--- src/rtl/fetch_queue_unit.sv ---
// fetch_queue_unit
//   Instruction-fetch front end. Issues PC-sequential requests to a
//   variable-latency instruction memory, with at most one request
//   outstanding. Returned words are buffered with their PCs in a DEPTH-entry
//   first-word-fall-through FIFO. Decode consumes them over a valid/ready
//   handshake. A redirect flushes the FIFO and restarts fetch. Fetch stops
//   after an HLT word is returned. Once that HLT is consumed by decode, the
//   unit freezes until reset.
//
//   Optional build macro: FETCH_PERF_EN adds three saturating 32-bit
//   performance counters (perf_fetched, perf_starve, perf_flushed).
//
// Ports
//   clk, rst           clock; synchronous active-high reset
//   imem_req_*         fetch request (valid/addr out, ready in)
//   imem_resp_*        in-order response word from instruction memory
//   redirect_*         single-cycle flush pulse with the new fetch PC
//   out_*              FIFO head: valid, instruction, PC, PC + PC_STEP; ready in
//   halted             sticky; set once an HLT word has been consumed
//   buf_count          number of occupied FIFO entries
//   perf_*             (FETCH_PERF_EN only) performance counters
module fetch_queue_unit #(
  parameter int              ADDR_W      = 16,
  parameter int              INSTR_W     = 16,
  parameter int              DEPTH       = 4,
  parameter logic [ADDR_W-1:0] RESET_PC  = '0,
  parameter int              PC_STEP     = 2,
  parameter logic [3:0]      HALT_OPCODE = 4'hF
) (
  input  logic                       clk,
  input  logic                       rst,
  output logic                       imem_req_valid,
  output logic [ADDR_W-1:0]          imem_req_addr,
  input  logic                       imem_req_ready,
  input  logic                       imem_resp_valid,
  input  logic [INSTR_W-1:0]         imem_resp_data,
  input  logic                       redirect_valid,
  input  logic [ADDR_W-1:0]          redirect_pc,
  output logic                       out_valid,
  output logic [INSTR_W-1:0]         out_instr,
  output logic [ADDR_W-1:0]          out_pc,
  output logic [ADDR_W-1:0]          out_pc_next,
  input  logic                       out_ready,
  output logic                       halted,
  output logic [$clog2(DEPTH+1)-1:0] buf_count
`ifdef FETCH_PERF_EN
  ,
  output logic [31:0]                perf_fetched,
  output logic [31:0]                perf_starve,
  output logic [31:0]                perf_flushed
`endif
);

  localparam int CNT_W = $clog2(DEPTH+1);
  localparam int PTR_W = $clog2(DEPTH);

  typedef enum logic [1:0] {S_REQ, S_WAIT, S_STOP} state_t;

  state_t              r_state;
  logic [ADDR_W-1:0]   r_fetch_pc;
  logic [ADDR_W-1:0]   r_req_pc;
  logic                r_inflight;
  logic                r_discard;
  logic                r_halted;
  logic [PTR_W-1:0]    r_wr_ptr;
  logic [PTR_W-1:0]    r_rd_ptr;
  logic [CNT_W-1:0]    r_count;
  logic [INSTR_W-1:0]  r_instr_q [DEPTH];
  logic [ADDR_W-1:0]   r_pc_q    [DEPTH];

  logic                w_redirect;
  logic                w_credit_ok;
  logic                w_req_fire;
  logic                w_resp;
  logic                w_resp_halt;
  logic                w_push;
  logic                w_pop;
  logic                w_head_halt;

  // A redirect is ignored once halted; everything else keys off w_redirect.
  assign w_redirect  = redirect_valid & ~r_halted;

  // Credit check counts the in-flight word so a response always has a slot.
  assign w_credit_ok = (int'(r_count) + int'(r_inflight)) < DEPTH;

  assign imem_req_valid = (r_state == S_REQ) & w_credit_ok & ~redirect_valid
                        & ~r_halted & ~rst;
  assign imem_req_addr  = r_fetch_pc;
  assign w_req_fire     = imem_req_valid & imem_req_ready;

  assign w_resp      = (r_state == S_WAIT) & imem_resp_valid;
  assign w_resp_halt = (imem_resp_data[INSTR_W-1 -: 4] == HALT_OPCODE);
  assign w_push      = w_resp & ~r_discard & ~w_redirect;

  assign out_valid   = (r_count != '0) & ~redirect_valid;
  assign out_instr   = r_instr_q[r_rd_ptr];
  assign out_pc      = r_pc_q[r_rd_ptr];
  assign out_pc_next = out_pc + ADDR_W'(PC_STEP);
  assign w_pop       = out_valid & out_ready & ~r_halted;
  assign w_head_halt = (out_instr[INSTR_W-1 -: 4] == HALT_OPCODE);

  assign halted      = r_halted;
  assign buf_count   = r_count;

  // Control: FSM, fetch PC, FIFO pointers and occupancy
  always_ff @(posedge clk) begin
    if (rst) begin
      r_state    <= S_REQ;
      r_fetch_pc <= RESET_PC;
      r_inflight <= 1'b0;
      r_discard  <= 1'b0;
      r_halted   <= 1'b0;
      r_wr_ptr   <= '0;
      r_rd_ptr   <= '0;
      r_count    <= '0;
    end else begin
      if (w_pop && w_head_halt) begin
        r_halted <= 1'b1;
      end
      if (w_redirect) begin
        r_fetch_pc <= redirect_pc;
        r_wr_ptr   <= '0;
        r_rd_ptr   <= '0;
        r_count    <= '0;
        // A response landing in the redirect cycle retires the outstanding
        // request (its word is dropped), so only a still-pending request
        // needs a discard marker.
        if (r_inflight && !imem_resp_valid) begin
          r_state   <= S_WAIT;
          r_discard <= 1'b1;
        end else begin
          r_state    <= S_REQ;
          r_inflight <= 1'b0;
          r_discard  <= 1'b0;
        end
      end else begin
        if (w_push) begin
          r_wr_ptr <= r_wr_ptr + 1'b1;
        end
        if (w_pop) begin
          r_rd_ptr <= r_rd_ptr + 1'b1;
        end
        r_count <= r_count + CNT_W'(w_push) - CNT_W'(w_pop);
        case (r_state)
          S_REQ: begin
            if (w_req_fire) begin
              r_fetch_pc <= r_fetch_pc + ADDR_W'(PC_STEP);
              r_inflight <= 1'b1;
              r_state    <= S_WAIT;
            end
          end
          S_WAIT: begin
            if (imem_resp_valid) begin
              r_inflight <= 1'b0;
              r_discard  <= 1'b0;
              // A discarded HLT must not stop fetch.
              if (!r_discard && w_resp_halt) begin
                r_state <= S_STOP;
              end else begin
                r_state <= S_REQ;
              end
            end
          end
          S_STOP: begin
            r_state <= S_STOP;
          end
          default: begin
            r_state <= S_REQ;
          end
        endcase
      end
    end
  end

  // Data: request PC capture and FIFO storage (no reset needed)
  always_ff @(posedge clk) begin
    if (w_req_fire) begin
      r_req_pc <= r_fetch_pc;
    end
    if (w_push) begin
      r_instr_q[r_wr_ptr] <= imem_resp_data;
      r_pc_q[r_wr_ptr]    <= r_req_pc;
    end
  end

`ifdef FETCH_PERF_EN
  logic [31:0] r_perf_fetched;
  logic [31:0] r_perf_starve;
  logic [31:0] r_perf_flushed;
  logic        w_dropped;
  logic [31:0] w_flush_inc;

  function automatic logic [31:0] sat_add(input logic [31:0] a, input logic [31:0] inc);
    logic [32:0] sum;
    sum = {1'b0, a} + {1'b0, inc};
    return sum[32] ? 32'hFFFF_FFFF : sum[31:0];
  endfunction

  // A response is dropped either by a pending discard or by a same-cycle redirect.
  assign w_dropped   = w_resp & (r_discard | w_redirect);
  assign w_flush_inc = (w_redirect ? 32'(r_count) : 32'd0) + 32'(w_dropped);

  // Performance counters
  always_ff @(posedge clk) begin
    if (rst) begin
      r_perf_fetched <= '0;
      r_perf_starve  <= '0;
      r_perf_flushed <= '0;
    end else begin
      r_perf_fetched <= sat_add(r_perf_fetched, 32'(w_push));
      r_perf_starve  <= sat_add(r_perf_starve, 32'(out_ready & ~out_valid & ~r_halted));
      r_perf_flushed <= sat_add(r_perf_flushed, w_flush_inc);
    end
  end

  assign perf_fetched = r_perf_fetched;
  assign perf_starve  = r_perf_starve;
  assign perf_flushed = r_perf_flushed;
`endif

endmodule

--- config.mk ---
export PLATFORM = ihp-sg13g2
export DESIGN_NAME = fetch_queue_unit
export DESIGN_NICKNAME = d
export VERILOG_FILES = /design/src/rtl/fetch_queue_unit.sv
export SDC_FILE = /design/constraint.sdc
export NUM_CORES = 1
export LEC_CHECK = 0
export BUFFER_PORTS_ARGS = -buffer_cell sg13g2_buf_2
export CAP_MARGIN = 20
export CORE_UTILIZATION = 35
export DETAILED_ROUTE_END_ITERATION = 10
export PLACE_DENSITY = 0.66
export SLEW_MARGIN = 15
export SYNTH_ARGS = -nofsm -noshare
export SYNTH_HDL_FRONTEND = slang
export SYNTH_SLANG_ARGS = --single-unit
--- constraint.sdc ---
create_clock -name clk -period 1.22 [get_ports clk]
set_input_delay 0 -clock clk [delete_from_list [all_inputs] [get_ports clk]]
set_output_delay 0 -clock clk [all_outputs]
set_load 0.01 [all_outputs]
--- ihp-sg13g2_excerpts/config.mk ---
# Excerpt of ihp-sg13g2/config.mk
# The design's config.mk overrides what is set with ?=.
export DONT_USE_CELLS += \
sg13g2_lgcp_1 \
sg13g2_sighold \
sg13g2_slgcp_1 \
sg13g2_dfrbp_2
export CORE_MARGIN ?= 17.5
export PLACE_DENSITY ?= 0.65
export MIN_ROUTING_LAYER    ?= Metal2
export MAX_ROUTING_LAYER    ?= Metal5
--- ihp-sg13g2_excerpts/tech.lef ---
# Excerpt of ihp-sg13g2/lef/sg13g2_tech.lef
LAYER Metal2
  TYPE ROUTING ;
  DIRECTION VERTICAL ;
  PITCH 0.48 ;
  WIDTH 0.20 ;
END Metal2
LAYER Metal3
  TYPE ROUTING ;
  DIRECTION HORIZONTAL ;
  PITCH 0.42 ;
  WIDTH 0.20 ;
END Metal3
LAYER Metal4
  TYPE ROUTING ;
  DIRECTION VERTICAL ;
  PITCH 0.48 ;
  WIDTH 0.20 ;
END Metal4
LAYER Metal5
  TYPE ROUTING ;
  DIRECTION HORIZONTAL ;
  PITCH 0.42 ;
  WIDTH 0.20 ;
END Metal5
# Excerpt of ihp-sg13g2/lef/sg13g2_stdcell.lef
SITE CoreSite
  CLASS CORE ;
  SIZE 0.48 BY 3.78 ;
END CoreSite
--- ihp-sg13g2_excerpts/setRC.tcl ---
# Excerpt of ihp-sg13g2/setRC.tcl
# kohm/um and pF/um, for estimates until the routed wires are extracted.
set_layer_rc -layer Metal2 -resistance 2.53519E-03 -capacitance 1.69121E-04
set_layer_rc -layer Metal3 -resistance 1.54329E-03 -capacitance 1.82832E-04
set_layer_rc -layer Metal4 -resistance 6.31424E-04 -capacitance 1.66454E-04
set_layer_rc -layer Metal5 -resistance 6.84051E-04 -capacitance 8.57431E-05
set_wire_rc -signal -resistance 2.07259E-03 -capacitance 1.73072E-04
set_wire_rc -clock -resistance 2.48603E-03 -capacitance 1.44812E-04
--- ihp-sg13g2_excerpts/cells.lib ---
/* Parts of the Liberty data used for synthesis and timing (excerpt, values as in the source). It
   holds, for a selection of cell families, the type with the most instances after synthesis of run
   1. It also covers part of the worst setup path after synthesis of run 1. Some of that path's arcs
   have their delay table, with only the index points near the path's slews and loads. Where several
   tables fit an arc's edges, the slowest sets its delay; tables that set no delay on this path are
   left out. The other tables are samples, cut to their first index points. Everything else is left
   out. */
/* ihp-sg13g2/lib/sg13g2_stdcell_typ_1p20V_25C.lib */
library (sg13g2_stdcell_typ_1p20V_25C) {
  delay_model : table_lookup;
  capacitive_load_unit (1,pf);
  leakage_power_unit : "1pW";
  time_unit : "1ns";
  voltage_unit : "1V";
  nom_temperature : 25;
  nom_voltage : 1.2;
  operating_conditions (sg13g2_stdcell_typ_1p20V_25C) {
    process : 1;
    temperature : 25;
    voltage : 1.2;
  }
  power_lut_template (POWER_7x7ds1) {
    variable_1 : input_transition_time;
    variable_2 : total_output_net_capacitance;
  }
  lu_table_template (TIMING_DELAY_7x7ds1) {
    variable_1 : input_net_transition;
    variable_2 : total_output_net_capacitance;
  }
  power_lut_template (passive_POWER_7x1ds1) {
    variable_1 : input_transition_time;
  }
  cell (sg13g2_dfrbpq_1) {
    area : 48.9888;
    cell_leakage_power : 510.516;
    pin (Q) {
      direction : "output";
      function : "IQ";
      timing () {
        related_pin : "CLK";
        timing_sense : non_unate;
        timing_type : rising_edge;
        cell_fall (TIMING_DELAY_7x7ds1) {
          index_1 ("0.0186, 0.0966");
          index_2 ("0.001, 0.0234");
          values ( \
            "0.154285, 0.209118", \
            "0.191894, 0.246853" \
          );
        }
      }
    }
    pin (CLK) {
      direction : "input";
      capacitance : 0.00276968;
      internal_power () {
        rise_power (passive_POWER_7x1ds1) {
          index_1 ("0.0186, 0.0966");
          values ( \
            "0.0110468, 0.0106605" \
          );
        }
      }
    }
    pin (D) {
      direction : "input";
      capacitance : 0.00141962;
    }
    pin (RESET_B) {
      direction : "input";
      capacitance : 0.00508666;
    }
    ff (IQ,IQN) {
      clear : "RESET_B'";
      clocked_on : "CLK";
      next_state : "D";
    }
  }
  cell (sg13g2_mux2_1) {
    area : 18.144;
    cell_leakage_power : 246.339;
    pin (X) {
      direction : "output";
      function : "(!S*A0)+(S*A1)";
      internal_power () {
        related_pin : "S";
        rise_power (POWER_7x7ds1) {
          index_1 ("0.0186, 0.0966, 0.174");
          index_2 ("0.001, 0.0234");
          values ( \
            "0.00907677, 0.00945737", \
            "0.00898543, 0.00934673", \
            "0.00895423, 0.00924473" \
          );
        }
      }
    }
    pin (A0) {
      direction : "input";
      capacitance : 0.00278055;
    }
    pin (A1) {
      direction : "input";
      capacitance : 0.00288461;
    }
    pin (S) {
      direction : "input";
      capacitance : 0.00505031;
    }
  }
  cell (sg13g2_mux4_1) {
    area : 38.1024;
    pin (X) {
      direction : "output";
      function : "(A0*(!S0*!S1))+(A1*(S0*!S1))+(A2*(!S0*S1))+(A3*(S0*S1))";
      timing () {
        related_pin : "S0";
        timing_sense : negative_unate;
        timing_type : combinational;
        when : "(A2 * !A3 * S1)";
        cell_rise (TIMING_DELAY_7x7ds1) {
          index_1 ("0.0186, 0.0966, 0.174");
          index_2 ("0.001, 0.0234, 0.039");
          values ( \
            "0.175779, 0.256402, 0.301511", \
            "0.21308, 0.294029, 0.338883", \
            "0.238237, 0.318773, 0.363891" \
          );
        }
      }
    }
    pin (A0) {
      direction : "input";
      capacitance : 0.0027824;
    }
    pin (A1) {
      direction : "input";
      capacitance : 0.00275974;
    }
    pin (A2) {
      direction : "input";
      capacitance : 0.00278105;
    }
    pin (A3) {
      direction : "input";
      capacitance : 0.00284281;
    }
    pin (S0) {
      direction : "input";
      capacitance : 0.00824878;
    }
    pin (S1) {
      direction : "input";
      capacitance : 0.00501805;
    }
  }
  cell (sg13g2_nand4_1) {
    area : 10.8864;
    pin (Y) {
      direction : "output";
      function : "!(A*B*C*D)";
      timing () {
        related_pin : "B";
        timing_sense : negative_unate;
        timing_type : combinational;
        cell_fall (TIMING_DELAY_7x7ds1) {
          index_1 ("0.0966, 0.174");
          index_2 ("0.001, 0.0234");
          values ( \
            "0.0971045, 0.281225", \
            "0.115536, 0.311595" \
          );
        }
      }
    }
    pin (A) {
      direction : "input";
      capacitance : 0.00287103;
    }
    pin (B) {
      direction : "input";
      capacitance : 0.00301034;
    }
    pin (C) {
      direction : "input";
      capacitance : 0.00302907;
    }
    pin (D) {
      direction : "input";
      capacitance : 0.00299934;
    }
  }
  cell (sg13g2_nor2_2) {
    area : 10.8864;
    pin (Y) {
      direction : "output";
      function : "!(A+B)";
      timing () {
        related_pin : "B";
        timing_sense : negative_unate;
        timing_type : combinational;
        cell_rise (TIMING_DELAY_7x7ds1) {
          index_1 ("0.0186, 0.0966, 0.174, 0.3294");
          index_2 ("0.001, 0.0234");
          values ( \
            "0.0310609, 0.0993172", \
            "0.0515849, 0.133242", \
            "0.062146, 0.161613", \
            "0.0767924, 0.204997" \
          );
        }
      }
    }
    pin (A) {
      direction : "input";
      capacitance : 0.00580332;
    }
    pin (B) {
      direction : "input";
      capacitance : 0.00560432;
    }
  }
  cell (sg13g2_xnor2_1) {
    area : 14.5152;
    cell_leakage_power : 194.767;
    pin (Y) {
      direction : "output";
      function : "!(A^B)";
      timing () {
        related_pin : "B";
        timing_sense : positive_unate;
        timing_type : combinational;
        when : "A";
        cell_fall (TIMING_DELAY_7x7ds1) {
          index_1 ("0.0966, 0.174");
          index_2 ("0.001, 0.0234");
          values ( \
            "0.103958, 0.197621", \
            "0.124748, 0.219568" \
          );
        }
      }
    }
    pin (A) {
      direction : "input";
      capacitance : 0.00562179;
    }
    pin (B) {
      direction : "input";
      capacitance : 0.00508831;
    }
  }
}
* Word level (Yosys, flattened, before mapping)
Memories as Yosys holds them, arrays and structs flattened. A register that Yosys moved wholly into a read port is not among the register bits. Cells that the tools add are included.
Operators by class: add/subtract/negate cells 7, $lt $le $gt $ge 1, eq/ne operators 7, multiplexer cells 23, bitwise operators 17, reductions and logical operators 17
Operator list (count):
- $mux W16 | 3
- $add A16 B2 Y16 const B | 2
- $mux W2 | 8
- $and A1 B1 Y1 | 12
- $mux W1 | 10
- $eq A4 B4 Y1 const B | 2
- $reduce_bool A2 Y1 | 4
- $ne A3 B3 Y1 const B | 2
- $pmux W2 S3 | 1
- $reduce_and A2 Y1 | 3
- $reduce_bool A3 Y1 | 2
- $not A1 Y1 | 5
- $add A2 B1 Y2 const B | 2
- $add A3 B1 Y4 | 1
- $lt A4 B3 Y1 const B | 1
- $reduce_and A4 Y1 | 1
- $add A3 B1 Y3 | 1
- $logic_and A1 B1 Y1 | 3
- $sub A3 B1 Y3 | 1
- $eq A2 B1 Y1 const B | 1
- $eq A2 B2 Y1 const B | 1
- $logic_not A1 Y1 | 2
- $logic_not A2 Y1 | 1
- $ne A2 B2 Y1 const B | 1
- 2 further kinds | 2
Storage, ports and cells: bits in registers 44, bits in writable memories 128, output and inout bits 70, memories 2
Memories:
- r_instr_q | depth 4, bits a word 16, rd ports 1, clocked after memory_dff 1, write ports 1, line 68 | logic [INSTR_W-1:0] r_instr_q [DEPTH];
- r_pc_q | depth 4, bits a word 16, rd ports 1, clocked after memory_dff 1, write ports 1, line 69 | logic [ADDR_W-1:0] r_pc_q [DEPTH];

* Longest topological paths before layout
Gate-level depths: netlist of run 1.
depth after elaboration 10, mapped depth 8, depth with buffers taken out 5

* Worst setup path after synthesis of run 1
Ideal clock, no wire load.
path type reg2out, from register (tool-made name), to output port out_pc_next[15], arrival time 1.241 ns, path slack -0.021 ns, cell stages (with the launch flop) 9, buffers on the path 3, path through dfrbpq_1 buf_16 buf_16 mux4_1 nand4_1 nor2_2 buf_8 nand4_1 xnor2_1
RTL lines:
- to (decl) | line 42 | output logic [ADDR_W-1:0] out_pc_next,

* Cells and area after synthesis of run 1, for the excerpt's cell types
Instances and area:
- dfrbpq_1 | count 174, area of all instances 8524.1 sq um
- mux2_1 | count 139, area of all instances 2522.0 sq um
- mux4_1 | count 32, area of all instances 1219.3 sq um
- xnor2_1 | count 28, area of all instances 406.4 sq um
- nand4_1 | count 10, area of all instances 108.9 sq um
- nor2_2 | count 2, area of all instances 21.8 sq um
- other types (28) | count 190, area of all instances 1935.9 sq um
- all cells | count 575, area of all instances 14738.3 sq um

* Worst setup path after synthesis of run 1, arc by arc
Ideal clock, no wire load.
Launch: path type reg2out, clock arrival at the launching flip-flop 0.0000 ns
Arcs:
- dfrbpq_1 | timing arc CLK -> Q, edge in and out rise -> fall, input slew 0.0000 ns, fanout 1, load capacitance 0.0168 pF, arc delay 0.1839 ns, arrival at the output 0.1839 ns
- buf_16 | timing arc A -> X, edge in and out fall -> fall, input slew 0.0597 ns, fanout 5, load capacitance 0.0434 pF, arc delay 0.0903 ns, arrival at the output 0.2741 ns
- buf_16 | timing arc A -> X, edge in and out fall -> fall, input slew 0.0254 ns, fanout 10, load capacitance 0.0768 pF, arc delay 0.0799 ns, arrival at the output 0.3540 ns
- mux4_1 | timing arc S0 -> X, edge in and out fall -> rise, input slew 0.0304 ns, fanout 4, load capacitance 0.0217 pF, arc delay 0.2559 ns, arrival at the output 0.6099 ns
- nand4_1 | timing arc B -> Y, edge in and out rise -> fall, input slew 0.1063 ns, fanout 2, load capacitance 0.0105 pF, arc delay 0.1783 ns, arrival at the output 0.7882 ns
- nor2_2 | timing arc B -> Y, edge in and out fall -> rise, input slew 0.1568 ns, fanout 1, load capacitance 0.0087 pF, arc delay 0.0927 ns, arrival at the output 0.8809 ns
- buf_8 | timing arc A -> X, edge in and out rise -> rise, input slew 0.0767 ns, fanout 10, load capacitance 0.0332 pF, arc delay 0.0968 ns, arrival at the output 0.9777 ns
- nand4_1 | timing arc D -> Y, edge in and out rise -> fall, input slew 0.0324 ns, fanout 1, load capacitance 0.0051 pF, arc delay 0.1199 ns, arrival at the output 1.0976 ns
- xnor2_1 | timing arc B -> Y, edge in and out fall -> fall, input slew 0.1044 ns, fanout 1, load capacitance 0.0100 pF, arc delay 0.1437 ns, arrival at the output 1.2414 ns
At the end point: arrival time 1.2414 ns, required time 1.2200 ns, path slack -0.0214 ns

==> results of run 1 <==
==> cell usage after synthesis <==
| master | count |
|---|---|
| sg13g2_dfrbpq_1 | 174 |
| sg13g2_mux2_1 | 139 |
| sg13g2_mux4_1 | 32 |
| sg13g2_xnor2_1 | 28 |
| sg13g2_nand2_1 | 21 |
| sg13g2_o21ai_1 | 19 |
| sg13g2_nor2_1 | 18 |
| sg13g2_a21oi_1 | 16 |
| sg13g2_nor3_1 | 15 |
| sg13g2_buf_1 | 14 |
| sg13g2_nand3_1 | 13 |
| sg13g2_buf_2 | 12 |
| sg13g2_inv_1 | 11 |
| sg13g2_nand4_1 | 10 |
| sg13g2_buf_8 | 8 |
| sg13g2_nor4_1 | 5 |
| sg13g2_buf_4 | 4 |
| sg13g2_nand3b_1 | 4 |
| sg13g2_nor2b_1 | 4 |
| sg13g2_a21o_1 | 3 |
| sg13g2_and4_1 | 3 |
| sg13g2_buf_16 | 3 |
| sg13g2_xor2_1 | 3 |
| sg13g2_and2_1 | 2 |
| sg13g2_and3_1 | 2 |
| sg13g2_nand2b_1 | 2 |
| sg13g2_nor2_2 | 2 |
| sg13g2_or4_1 | 2 |
| sg13g2_a221oi_1 | 1 |
| sg13g2_a22oi_1 | 1 |
| sg13g2_nor3_2 | 1 |
| sg13g2_or2_1 | 1 |
| sg13g2_or3_1 | 1 |
| sg13g2_tiehi | 1 |
==> sequential cells by signal, summed over array words and instances, names as in the netlist, named ones only <==
signal and count:
r_instr_q 64, imem_req_addr 16, r_inflight 1, r_wr_ptr 2, r_state 2, halted 1, r_pc_q 64, r_rd_ptr 2
r_req_pc 16, r_discard 1, buf_count 3
==> cell families (layout without fill, tap and decap cells) <==
group / count (synthesis) / in the layout
AO/OA/AOI/OAI: 40 / 40
XOR/XNOR: 31 / 31
buffers and inverters: 52 / 346
flip-flops: 174 / 174
multiplexers: 171 / 171
other: 1 / 174
AND/OR/NAND/NOR: 106 / 106
==> worst reg2reg max path: cells and delay by family, from the launching register on <==
family | cells | stage delay (ns)
buffers and inverters | 4 | 0.46
and+or+nand+nor | 3 | 0.27
DFF | 1 | 0.21
muxes | 1 | 0.13
==> worst max-delay path by stage <==
| stage | to | slack (ns) | startpoint | cells after the start |
|---|---|---|---|---|
| floorplan | r_pc_q[0][0] | 0.0001 | r_state[0] | 7 |
| global placement | halted | -0.07 | flip-flop | 7 |
| detailed placement | halted | -0.07 | flip-flop | 7 |
| CTS | out_pc_next[12] | -0.40 | flip-flop | 8 |
| global route | out_pc_next[11] | -0.49 | flip-flop | 8 |
| finish | out_pc_next[15] | -0.37 | flip-flop | 8 |
==> power groups by stage <==
stage	combinational, mW	clock [mW]	sequential (mW)
5_1_grt	1.72	6.13	8.53
3_5_place_dp	1.47	0	8.56
2_1_floorplan	0.825	0	8.49
4_1_cts	1.58	5.87	8.50
3_3_place_gp	1.45	0	8.56
6_report	1.57	5.81	8.49
==> what timing repair did <==
item,CTS,global route
pin swaps,9,13
setup endpoints to repair,108,190
endpoints found under the hold margin,85,0
setup buffers,8,12
hold buffers,36,0
resized for setup,26,33
==> layer usage <==
metal   global-route usage [%]  vias to the layer above
Metal1                       -                     3009
Metal2                   15.60                     2421
Metal3                   10.44                       19
Metal4                       0                        0
Metal5                       0                        -
==> final cells by class <==
type	instances	area (sq um)	share of cell area, %
tie	174	1263	6.212
clock buffer	49	1504	7.399
sequential	174	8531	41.97
clock inverter	14	76.20	0.3749
inverter	11	61.69	0.3035
multi-input combinational	348	5630	27.70
timing repair buffer	272	3262	16.05
==> through the flow <==
step	setup slack, ns	hold slack (ns)	instances
2_1_floorplan	0.0001352	0.03763	748
3_3_place_gp	-0.06779	0.1769	924
3_5_place_dp	-0.07348	0.1748	924
4_1_cts	-0.4005	0.04542	1030
5_1_grt	-0.4862	0.08618	1042
6_report	-0.3667	0.07099	1042
==> results by group, run 1 <==
Clock network
  • Clock insertion delay at the later pin of the skew report: 0.38 ns
  • CTS max path bufs: 3
  • Clock Tree Root: sg13g2_buf_8
  • Clock transition time at the flip-flop clock pins of the worst setup and hold paths: 0.03 ns
  • Sink count of the clock tree: 174
  • Clock buffer count from CTS: 49
  • CTS HTree Levels: 5
  • Clock tree from TritonCTS: built

Critical path
  • Worst R2R Path Depth: 8
  • Chain of cells forming the critical path: buf_8 > mux4_1 > nand4_1 > nor2_2 > buf_8 > nand4_1 > xnor2_1 > buf_2
  • Cell type group with the largest total delay on the critical path: simple AND/OR/NAND/NOR gates
  • FF-to-FF setup slack: 0.03 ns
  • WP data arrival: 1.59 ns
  • Worst stage delay on the critical path: 0.21 ns
  • Type of the worst setup path: flip-flop to output port
  • Critical Path Sink Type: output port
  • Required time reported for the critical path endpoint: 1.22 ns
  • Startpoint type of the worst setup path: flip-flop
  • Beginning of the worst register-to-register path: r_state[0]
  • Critical-path maximum fanout: 8
  • Endpoint of the worst-slack reg-to-reg timing path: r_instr_q[2][13]
  • Worst path buffer plus inverter count: 3
  • Slowest stage cell on the critical path: sg13g2_mux4_1

Global routing
  • Antenna violations before repair: 0
  • Global-route total usage across every layer: 6.381%
  • Via count of the first global-routing pass: 6070
  • Global-route wire length before repair: 42360 um
  • Overflow after GRT: 0
  • Maximum number of pins on one net before global-route repair: 17

Drt
  • Metal3 Routed Length: 12260 um
  • Routed Metal4 length: 78 um
  • Post-DRT Antenna Nets: 0
  • Initial DRC count: 190
  • Top routing layer used: Metal4
  • First-pass iteration count of the detailed router: 4
  • Routed wire per std cell: 26.39 um
  • Via density per instance: 5.229
  • Total routed wirelength: 27500 um
  • Vias after detailed routing: 5449
  • DRC viols: 0
  • Metal2 WL: 15160 um

Floorplanning
  • Die width: 240.2 um
  • Initial core utilization: 35.98%
  • Die Outline Area: 57700 sq um
  • Number of top-level pins: 108
  • Core region area: 40970 sq um
  • Row count: 53
  • Tap cell instance count: 0
  • Die H: 240.2 um

Timing
  • Number of setup violations in the final report: 23
  • Highest Clock Rate: 630.2 MHz
  • Number of max-slew violations in the final report: 0
  • Share of the clock period used by the worst path: 130.1%
  • RSZ-0062 raised after global routing: true
  • Worst clock skew: 0.01421 ns
  • Worst slew margin relative to its limit: 91.74%
  • Fin crit period: 1.587 ns
  • Total Neg Setup Slack: -3.877 ns
  • Number of max-fanout violations in the final report: 1
  • Slew @ Worst Pin: 0.2071 ns
  • Number of endpoints with negative hold slack in the final report: 0
  • Crit path setup slack, layout: -0.3667 ns

Placement
  • Count of port buffers added during placement: 107
  • Placed Instance Area: 17610 sq um
  • Half-perimeter wire length of the detailed placement result: 20560 um
  • Weighted congestion at the end of routability-driven global placement: 0.5186

Logic synthesis
  • Compound-Gate Fraction of Synth Area: 2.585%
  • Ranking of synthesized cells by area: sg13g2_dfrbpq_1, sg13g2_mux2_1, sg13g2_mux4_1
  • Post-synthesis share of cell area spent on xor and xnor gates: 3.053%
  • Post-synthesis simple-gate area fraction: 6.660%
  • Synth warnings: 1
  • Proportion of synthesized area in mux cells: 25.38%
  • Post-synthesis instance area: 14740 sq um
  • Number of distinct standard cells referenced by the synthesized netlist: 34
  • Area share of the leading cell type in the synthesized netlist: 57.84%
  • Combinational family with the most area after synthesis: multiplexers
  • Number of register bits inferred by synthesis: 174
  • Largest area contributor in the synthesized netlist: sg13g2_dfrbpq_1
  • Sequential-to-total area share from yosys stat: 57.84%
  • Mean post-synth cell area: 25.63 sq um
  • Post-synthesis instance total: 575

Cells and area
  • Summed area of non-filler cells in the final layout: 20330 sq um
  • Share of final-layout standard cells stronger than drive strength 1: 23.03%
  • Commonest cells after routing, fill and taps aside: sg13g2_tiehi, sg13g2_dfrbpq_1, sg13g2_mux2_1, sg13g2_buf_2, sg13g2_buf_1
  • Most common cell after layout, fill and taps aside: sg13g2_tiehi
  • Synthesis-to-finish area growth: 37.93%
  • Final core utilization: 49.62%
  • Net count, final: 1068
  • Filler instances: 2231
  • Number of antenna repair diodes: 0

Run status
  • Violations in the final reports: max-fanout violations, negative setup slack
  • Run status: finished with violations

Power and ir drop
  • Sequential power share: 53.5%
  • Maximum vdd drop: 9.886 mV
  • Share of total power in combinational logic: 9.9%
  • Clock share of power: 36.6%
  • Total chip power: 15.88 mW
  • Power density over the cells: 781.1 nW/um^2
  • Static leakage power: 1451 nW
  • Switching power as a share of total power: 17.52%
  • Switching power: 2.781 mW
  • Internal power of the cells: 13.10 mW

Min path
  • Min-Delay Endpoint: buf_count[1]
  • Worst Hold Depth: 5
  • Hold path startpoint: out_ready
  • Kind of path behind the tightest hold check: primary input to flip-flop

Job
  • Maximum Capacitance Violations: 0
Note: power is estimated with default switching activity, not from simulation.
==> run 2: changes to the inputs <==
--- a/config.mk
+++ b/config.mk
@@ -9,7 +9,7 @@
 export CAP_MARGIN = 20
 export CORE_UTILIZATION = 35
 export DETAILED_ROUTE_END_ITERATION = 10
-export PLACE_DENSITY = 0.66
+export PLACE_DENSITY = 0.64
 export SLEW_MARGIN = 15
 export SYNTH_ARGS = -nofsm -noshare
 export SYNTH_HDL_FRONTEND = slang
==> constraint.sdc (replaced) <==
create_clock -name clk -period 1.63 [get_ports clk]
set_input_delay 0 -clock clk [delete_from_list [all_inputs] [get_ports clk]]
set_output_delay 0 -clock clk [all_outputs]
set_load 0.01 [all_outputs]
==> results by group, run 2 (synthesis results as in run 1) <==
Cells and area
  • Area used by multi-input combinational logic: 5588 sq um (-0.74%)
  • Filler instances: 2251 (+0.90%)
  • FF+latch area: 8531 sq um (unchanged)
  • Summed area of non-filler cells in the final layout: 19640 sq um (-3.4%)
  • Net count, final: 1038 (-2.8%)
  • Share of final-layout standard cells stronger than drive strength 1: 20.45% (-2.6 points)
  • Commonest cells after routing, fill and taps aside: sg13g2_tiehi, sg13g2_dfrbpq_1, sg13g2_mux2_1, sg13g2_buf_2, sg13g2_buf_1
  • Number of antenna repair diodes: 0 (unchanged)
  • Largest registers: r_instr_q x64, r_pc_q x64
  • Most common cell after layout, fill and taps aside: sg13g2_tiehi
  • Synthesis-to-finish area growth: 33.29%

Floorplanning
  • Row count: 53 (unchanged)
  • Initial core utilization: 35.98% (unchanged)
  • Die Outline Area: 57700 sq um (unchanged)
  • Tap cell instance count: 0 (unchanged)
  • Core region area: 40970 sq um (unchanged)
  • Die H: 240.2 um (unchanged)
  • Number of top-level pins: 108 (unchanged)
  • Die width: 240.2 um (unchanged)

Drt
  • Routed wire per std cell: 26.32 um (-0.27%)
  • Initial DRC count: 172 (-9.5%)
  • DRC viols: 0 (unchanged)
  • Vias after detailed routing: 5341 (-2.0%)
  • Post-DRT Antenna Nets: 0 (unchanged)
  • Total routed wirelength: 26630 um (-3.1%)
  • Via density per instance: 5.278 (+0.92%)
  • First-pass iteration count of the detailed router: 4 (unchanged)

Power and ir drop
  • Maximum vdd drop: 9.987 mV (+1.0%)
  • Switching power: 2.045 mW (-26%)
  • Sequential power share: 53.9% (+0.4 points)
  • Share of total power in combinational logic: 9.4% (-0.5 points)
  • Total chip power: 11.81 mW (-26%)
  • Power density over the cells: 601.3 nW/um^2 (-23%)
  • Clock share of power: 36.7% (about the same)
  • Static leakage power: 1482 nW (+2.2%)
  • Switching power as a share of total power: 17.32% (-0.20 points)
  • Internal power of the cells: 9.765 mW (-25%)

Min path
  • Worst Hold Depth: 5 (unchanged)
  • Kind of path behind the tightest hold check: primary input to flip-flop
  • Hold path startpoint: out_ready
  • Min-Delay Endpoint: buf_count[0]

Global routing
  • Antenna violations before repair: 0 (unchanged)
  • Maximum number of pins on one net before global-route repair: 17 (unchanged)
  • Overflow after GRT: 0 (unchanged)
  • Via count of the first global-routing pass: 5854 (-3.6%)
  • Global-route total usage across every layer: 6.153% (-0.23 points)
  • Global-route wire length before repair: 40820 um (-3.6%)

Placement
  • Half-perimeter wire length of the detailed placement result: 19580 um (-4.8%)
  • Weighted congestion at the end of routability-driven global placement: 0.5202 (+0.31%)
  • Placed Instance Area: 16990 sq um (-3.5%)
  • Count of port buffers added during placement: 107 (unchanged)

Clock network
  • Clock buffer count from CTS: 49 (unchanged)
  • Clock Tree Root: sg13g2_buf_8
  • Sink count of the clock tree: 174 (unchanged)
  • CTS HTree Levels: 5 (unchanged)
  • CTS max path bufs: 3 (unchanged)
  • Clock insertion delay at the later pin of the skew report: 0.38 ns (about the same)
  • Clock transition time at the flip-flop clock pins of the worst setup and hold paths: 0.03 ns (about the same)
  • Clock tree from TritonCTS: built

Timing
  • Worst hold slack: 0.02626 ns (-0.04472 ns)
  • Number of max-slew violations in the final report: 0 (unchanged)
  • Total Neg Setup Slack: -0.1345 ns (+3.743 ns)
  • RSZ-0062 raised after global routing: true
  • Share of the clock period used by the worst path: 102.7%
  • Crit path setup slack, layout: -0.04375 ns (+0.3229 ns)
  • Highest Clock Rate: 597.5 MHz
  • Number of max-fanout violations in the final report: 1 (unchanged)
  • Slew @ Worst Pin: 0.2494 ns (+0.04236 ns)
  • Number of endpoints with negative hold slack in the final report: 0 (unchanged)
  • Fin crit period: 1.674 ns
  • Worst slew margin relative to its limit: 90.05% (-1.7 points)
  • Number of setup violations in the final report: 6 (-74%)
  • Worst clock skew: 0.009186 ns (-0.005019 ns)

Critical path
  • Worst path buffer plus inverter count: 3 (unchanged)
  • Startpoint type of the worst setup path: flip-flop
  • Required time reported for the critical path endpoint: 1.63 ns (+0.41 ns)
  • Critical Path Sink Type: output port
  • Critical-path maximum fanout: 8 (unchanged)
  • WP data arrival: 1.67 ns (+0.08 ns)
  • Worst stage delay on the critical path: 0.26 ns (+0.05 ns)
  • Chain of cells forming the critical path: buf_16 > buf_1 > mux4_1 > and3_1 > and4_1 > nand4_1 > xnor2_1 > buf_2
  • Cell type group with the largest total delay on the critical path: simple AND/OR/NAND/NOR gates
  • Endpoint of the worst-slack reg-to-reg timing path: imem_req_addr[12]
  • Slowest stage cell on the critical path: sg13g2_mux4_1
  • FF-to-FF setup slack: 0.12 ns (+0.09 ns)
  • Worst R2R Path Depth: 6 (-2)
  • Beginning of the worst register-to-register path: imem_req_addr[2]
  • Type of the worst setup path: flip-flop to output port

Run status
  • Violations in the final reports: max-fanout violations, negative setup slack
  • Run status: finished with violations

Job
  • Maximum Capacitance Violations: 0 (unchanged)
run 2: worst max path at each step:
stage	cells past startpoint	to	slack [ns]	startpoint
floorplan	8	out_pc_next[15]	0.39	flip-flop
global placement	7	r_instr_q[0][2]	0.06	r_state[0]
detailed placement	7	r_instr_q[0][2]	0.05	halted
CTS	11	out_pc_next[5]	-0.06	flip-flop
global route	9	out_pc_next[10]	-0.22	flip-flop
finish	8	out_pc_next[15]	-0.04	flip-flop
run 2: metrics by stage:
step | utilization [%] | setup WS [ns] | instances
after floorplan | - | 0.3886 | 748
final | 47.95 | -0.04375 | 1012
after global placement | 41.47 | 0.06329 | 872
after global routing | 47.95 | -0.2191 | 1012
after CTS | 47.52 | -0.06288 | 999
after detailed placement | 41.47 | 0.04911 | 872
run 2: what timing repair did:
action	CTS	global route
setup buffers	24	15
resized for setup	13	14
pin swaps	7	11
setup endpoints to repair	23	46
hold endpoints to repair	85	0
hold buffers	40	0
run 2: final cells by class:
cell class | count | area share (%)
clock inverter | 14 | 0.3879
clock buffer | 49 | 7.657
tie | 174 | 6.428
multi-input combinational | 348 | 28.45
timing repair buffer | 242 | 13.35
sequential | 174 | 43.43
inverter | 11 | 0.3048
run 2: routing by layer:
metal / wire, um / global-route usage (%) / vias to the layer above
Metal5: 0 / 0 / -
Metal4: 325 / 0.1362 / 0
Metal3: 12180 / 10.29 / 34
Metal2: 14130 / 14.62 / 2348
Metal1: - / - / 2959
run 2: worst reg2reg max path, delay by kind of cell (launching register included):
kind / cells / stage delay (ns)
AOI/OAI and AO/OA: 1 / 0.07
xor gates and xnor gates: 1 / 0.09
and+or+nand+nor: 3 / 0.60
DFF: 1 / 0.25
buffers and inverters: 1 / 0.38
run 2: power by group through the flow:
| stage | Combinational [mW] | Sequential, mW | Clock (mW) |
|---|---|---|---|
| 2_1_floorplan | 0.618 | 6.35 | 0 |
| 3_3_place_gp | 1.01 | 6.42 | 0 |
| 3_5_place_dp | 1.02 | 6.42 | 0 |
| 4_1_cts | 1.11 | 6.37 | 4.39 |
| 5_1_grt | 1.22 | 6.40 | 4.58 |
| 6_report | 1.11 | 6.37 | 4.33 |
==> run 3: changes to the inputs <==
--- a/config.mk
+++ b/config.mk
@@ -5,6 +5,7 @@
 export SDC_FILE = /design/constraint.sdc
 export NUM_CORES = 1
 export LEC_CHECK = 0
+export ABC_AREA = 1
 export BUFFER_PORTS_ARGS = -buffer_cell sg13g2_buf_2
 export CAP_MARGIN = 20
 export CORE_UTILIZATION = 35
==> results by group, run 3 <==
Drt
  • Vias after detailed routing: 7464 (+40%)
  • DRC viols: 0 (unchanged)
  • Via density per instance: 5.260 (-0.33%)
  • Initial DRC count: 295 (+72%)
  • Total routed wirelength: 30310 um (+14%)
  • First-pass iteration count of the detailed router: 4 (unchanged)
  • Routed wire per std cell: 21.36 um (-19%)
  • Post-DRT Antenna Nets: 0 (unchanged)

Critical path
  • WP data arrival: 1.92 ns (+0.25 ns)
  • Chain of cells forming the critical path: inv_4 > buf_8 > nand2_2 > nor2b_2 > a21oi_2 > nand4_1 > buf_2 > nor3_2 > nand4_1 > nor3_2 > nand3_1 > buf_1 > nor2b_1 > buf_2
  • Type of the worst setup path: flip-flop to output port
  • Worst path buffer plus inverter count: 5 (+2)
  • Cell type group with the largest total delay on the critical path: simple AND/OR/NAND/NOR gates
  • Worst stage delay on the critical path: 0.24 ns (-0.02 ns)
  • Required time reported for the critical path endpoint: 1.63 ns (about the same)
  • Startpoint type of the worst setup path: flip-flop
  • Slowest stage cell on the critical path: sg13g2_dfrbpq_2
  • Critical Path Sink Type: output port
  • Beginning of the worst register-to-register path: r_state[1]
  • Critical-path maximum fanout: 8 (unchanged)

Timing
  • Total Neg Setup Slack: -1.686 ns (-1.551 ns)
  • Number of max-slew violations in the final report: 0 (unchanged)
  • Share of the clock period used by the worst path: 117.7% (+15 points)
  • Worst clock skew: 0.008283 ns (-0.0009031 ns)
  • Number of endpoints with negative hold slack in the final report: 0 (unchanged)
  • Number of max-fanout violations in the final report: 1 (unchanged)
  • RSZ-0062 raised after global routing: true
  • Crit path setup slack, layout: -0.2888 ns (-0.2451 ns)
  • Fin crit period: 1.919 ns (+0.2451 ns)
  • Number of setup violations in the final report: 8 (+2)
  • Worst slew margin relative to its limit: 88.89% (-1.2 points)
  • Slew @ Worst Pin: 0.2785 ns (+0.02905 ns)
  • Highest Clock Rate: 521.2 MHz (-13%)

Clock network
  • CTS max path bufs: 3 (unchanged)
  • Clock Tree Root: sg13g2_buf_8
  • Clock tree from TritonCTS: built
  • CTS HTree Levels: 5 (unchanged)
  • Clock buffer count from CTS: 49 (unchanged)
  • Clock insertion delay at the later pin of the skew report: 0.38 ns (about the same)
  • Sink count of the clock tree: 174 (unchanged)
  • Clock transition time at the flip-flop clock pins of the worst setup and hold paths: 0.03 ns (about the same)

Floorplanning
  • Number of top-level pins: 108 (unchanged)
  • Row count: 54 (+1.9%)
  • Initial core utilization: 35.66% (-0.32 points)
  • Core region area: 42230 sq um (+3.1%)
  • Die Outline Area: 58770 sq um (+1.9%)
  • Die width: 242.4 um (+0.93%)
  • Tap cell instance count: 0 (unchanged)
  • Die H: 242.4 um (+0.93%)

Placement
  • Count of port buffers added during placement: 107 (unchanged)
  • Weighted congestion at the end of routability-driven global placement: 0.5249 (+0.90%)
  • Half-perimeter wire length of the detailed placement result: 22940 um (+17%)

Logic synthesis
  • Largest area contributor in the synthesized netlist: sg13g2_dfrbpq_1
  • Most used standard cell by instance count after synthesis: sg13g2_nand2_1
  • Synth warnings: 1 (unchanged)
  • Commonest cells in the netlist: sg13g2_nand2_1, sg13g2_dfrbpq_1, sg13g2_o21ai_1
  • Mean post-synth cell area: 15.75 sq um (-39%)
  • Post-synthesis instance area: 15060 sq um (+2.2%)
  • Primary FF master, synth: sg13g2_dfrbpq_1
  • Number of distinct standard cells referenced by the synthesized netlist: 31 (-8.8%)
  • Area share of the leading cell type in the synthesized netlist: 56.61% (-1.2 points)
  • Number of register bits inferred by synthesis: 174 (unchanged)
  • Post-synthesis instance total: 956 (+66%)
  • Sequential-to-total area share from yosys stat: 56.61% (-1.2 points)
  • Ranking of synthesized cells by area: sg13g2_dfrbpq_1, sg13g2_nand2_1, sg13g2_o21ai_1

Cells and area
  • Synthesis-to-finish area growth: 34.92%
  • Number of antenna repair diodes: 0 (unchanged)
  • Share of final-layout standard cells stronger than drive strength 1: 15.64% (-4.8 points)
  • Filler instances: 2514 (+12%)
  • Largest registers: r_instr_q x64, r_pc_q x64
  • Net count, final: 1445 (+39%)
  • Most common cell after layout, fill and taps aside: sg13g2_nand2_1
  • Commonest cells after routing, fill and taps aside: sg13g2_nand2_1, sg13g2_tiehi, sg13g2_dfrbpq_1, sg13g2_o21ai_1, sg13g2_buf_2

Job
  • Maximum Capacitance Violations: 0 (unchanged)

Global routing
  • Maximum number of pins on one net before global-route repair: 17 (unchanged)
  • Antenna violations before repair: 0 (unchanged)
  • Metal3 track utilization from global routing: 11.32% (+1.0 points)
  • Metal4 global-route usage: 0.007439% (-0.13 points)
  • Overflow after GRT: 0 (unchanged)
  • Via count of the first global-routing pass: 7725 (+32%)
  • Global-route wire length before repair: 48360 um (+18%)
  • Most used routing layer in global routing: Metal2
  • Global-route total usage across every layer: 6.963% (+0.81 points)
  • Global routing Metal2 resource utilization: 17.08% (+2.5 points)

Power and ir drop
  • Static leakage power: 1481 nW (about the same)
  • Maximum vdd drop: 8.041 mV (-19%)
  • Power density over the cells: 580.7 nW/um^2 (-3.4%)
  • Total chip power: 11.80 mW (-0.11%)

Min path
  • Hold path startpoint: out_ready
  • Kind of path behind the tightest hold check: primary input to flip-flop

Run status
  • Violations in the final reports: max-fanout violations, negative setup slack
  • Run status: finished with violations
-- run 3: final timing paths --
check / to / slack, ns / depth (start not counted)
min: buf_count[0] / 0.07 / 6
min reg2reg: r_pc_q[2][11] / 0.29 / 2
max: out_pc_next[14] / -0.29 / 14
max reg2reg: imem_req_addr[3] / 0.09 / 9
-- run 3: worst reg2reg max path: cells and delay by family (launching register included) --
kind,cells,stage delay (ns)
buffers and inverters,4,0.69
and+or+nand+nor,5,0.55
DFF,1,0.19
-- run 3: through the flow --
| stage | cells | cell area (sq um) | hold slack (ns) | utilization, % | setup slack [ns] |
|---|---|---|---|---|---|
| floorplan | 1129 | 16320 | 0.03763 | - | 0.06322 |
| global placement | 1306 | 17780 | 0.1653 | 42.11 | 0.003897 |
| detailed placement | 1307 | 17790 | 0.1698 | 42.12 | -0.03421 |
| CTS | 1421 | 20200 | 0.05302 | 47.84 | -0.3129 |
| global route | 1419 | 20320 | 0.07535 | 48.11 | -0.4535 |
| finish | 1419 | 20320 | 0.07150 | 48.11 | -0.2888 |
-- run 3: power by group --
| part | switching (mW) | internal (mW) | total (mW) |
|---|---|---|---|
| Clock | 1.42 | 2.94 | 4.36 |
| Sequential | 0.112 | 6.19 | 6.30 |
| Combinational | 0.637 | 0.504 | 1.14 |
| Total | 2.17 | 9.63 | 11.8 |
-- run 3: layer usage --
layer / share of wire, % / wire [um]
Metal2: 54 / 16430
Metal3: 44 / 13200
Metal4: 2.3 / 684
Metal5: 0 / 0
-- run 3: final cells by class --
class / instances / area [sq um] / share of cell area [%]
tie: 174 / 1263 / 6.215
clock buffer: 49 / 1504 / 7.403
sequential: 174 / 8529 / 41.98
clock inverter: 14 / 76.20 / 0.3751
multi-input combinational: 636 / 5576 / 27.44
timing repair buffer: 288 / 2898 / 14.26
inverter: 84 / 471.7 / 2.322
-- run 3: timing repair --
item / CTS / global route
pin swaps: 8 / 10
resized for setup: 27 / 28
hold endpoints to repair: 86 / 0
setup endpoints to repair: 26 / 47
hold buffers: 38 / 0
setup buffers: 20 / 7
-- run 3: cell families after synthesis --
kind of cell    after synthesis  synth area share [%]
other cells                   1               0.04820
xor+xnor                     19                 1.831
flops                       174                 56.61
simple gates                347                 18.01
buf+inv                     145                 6.759
compound gates              270                 16.74
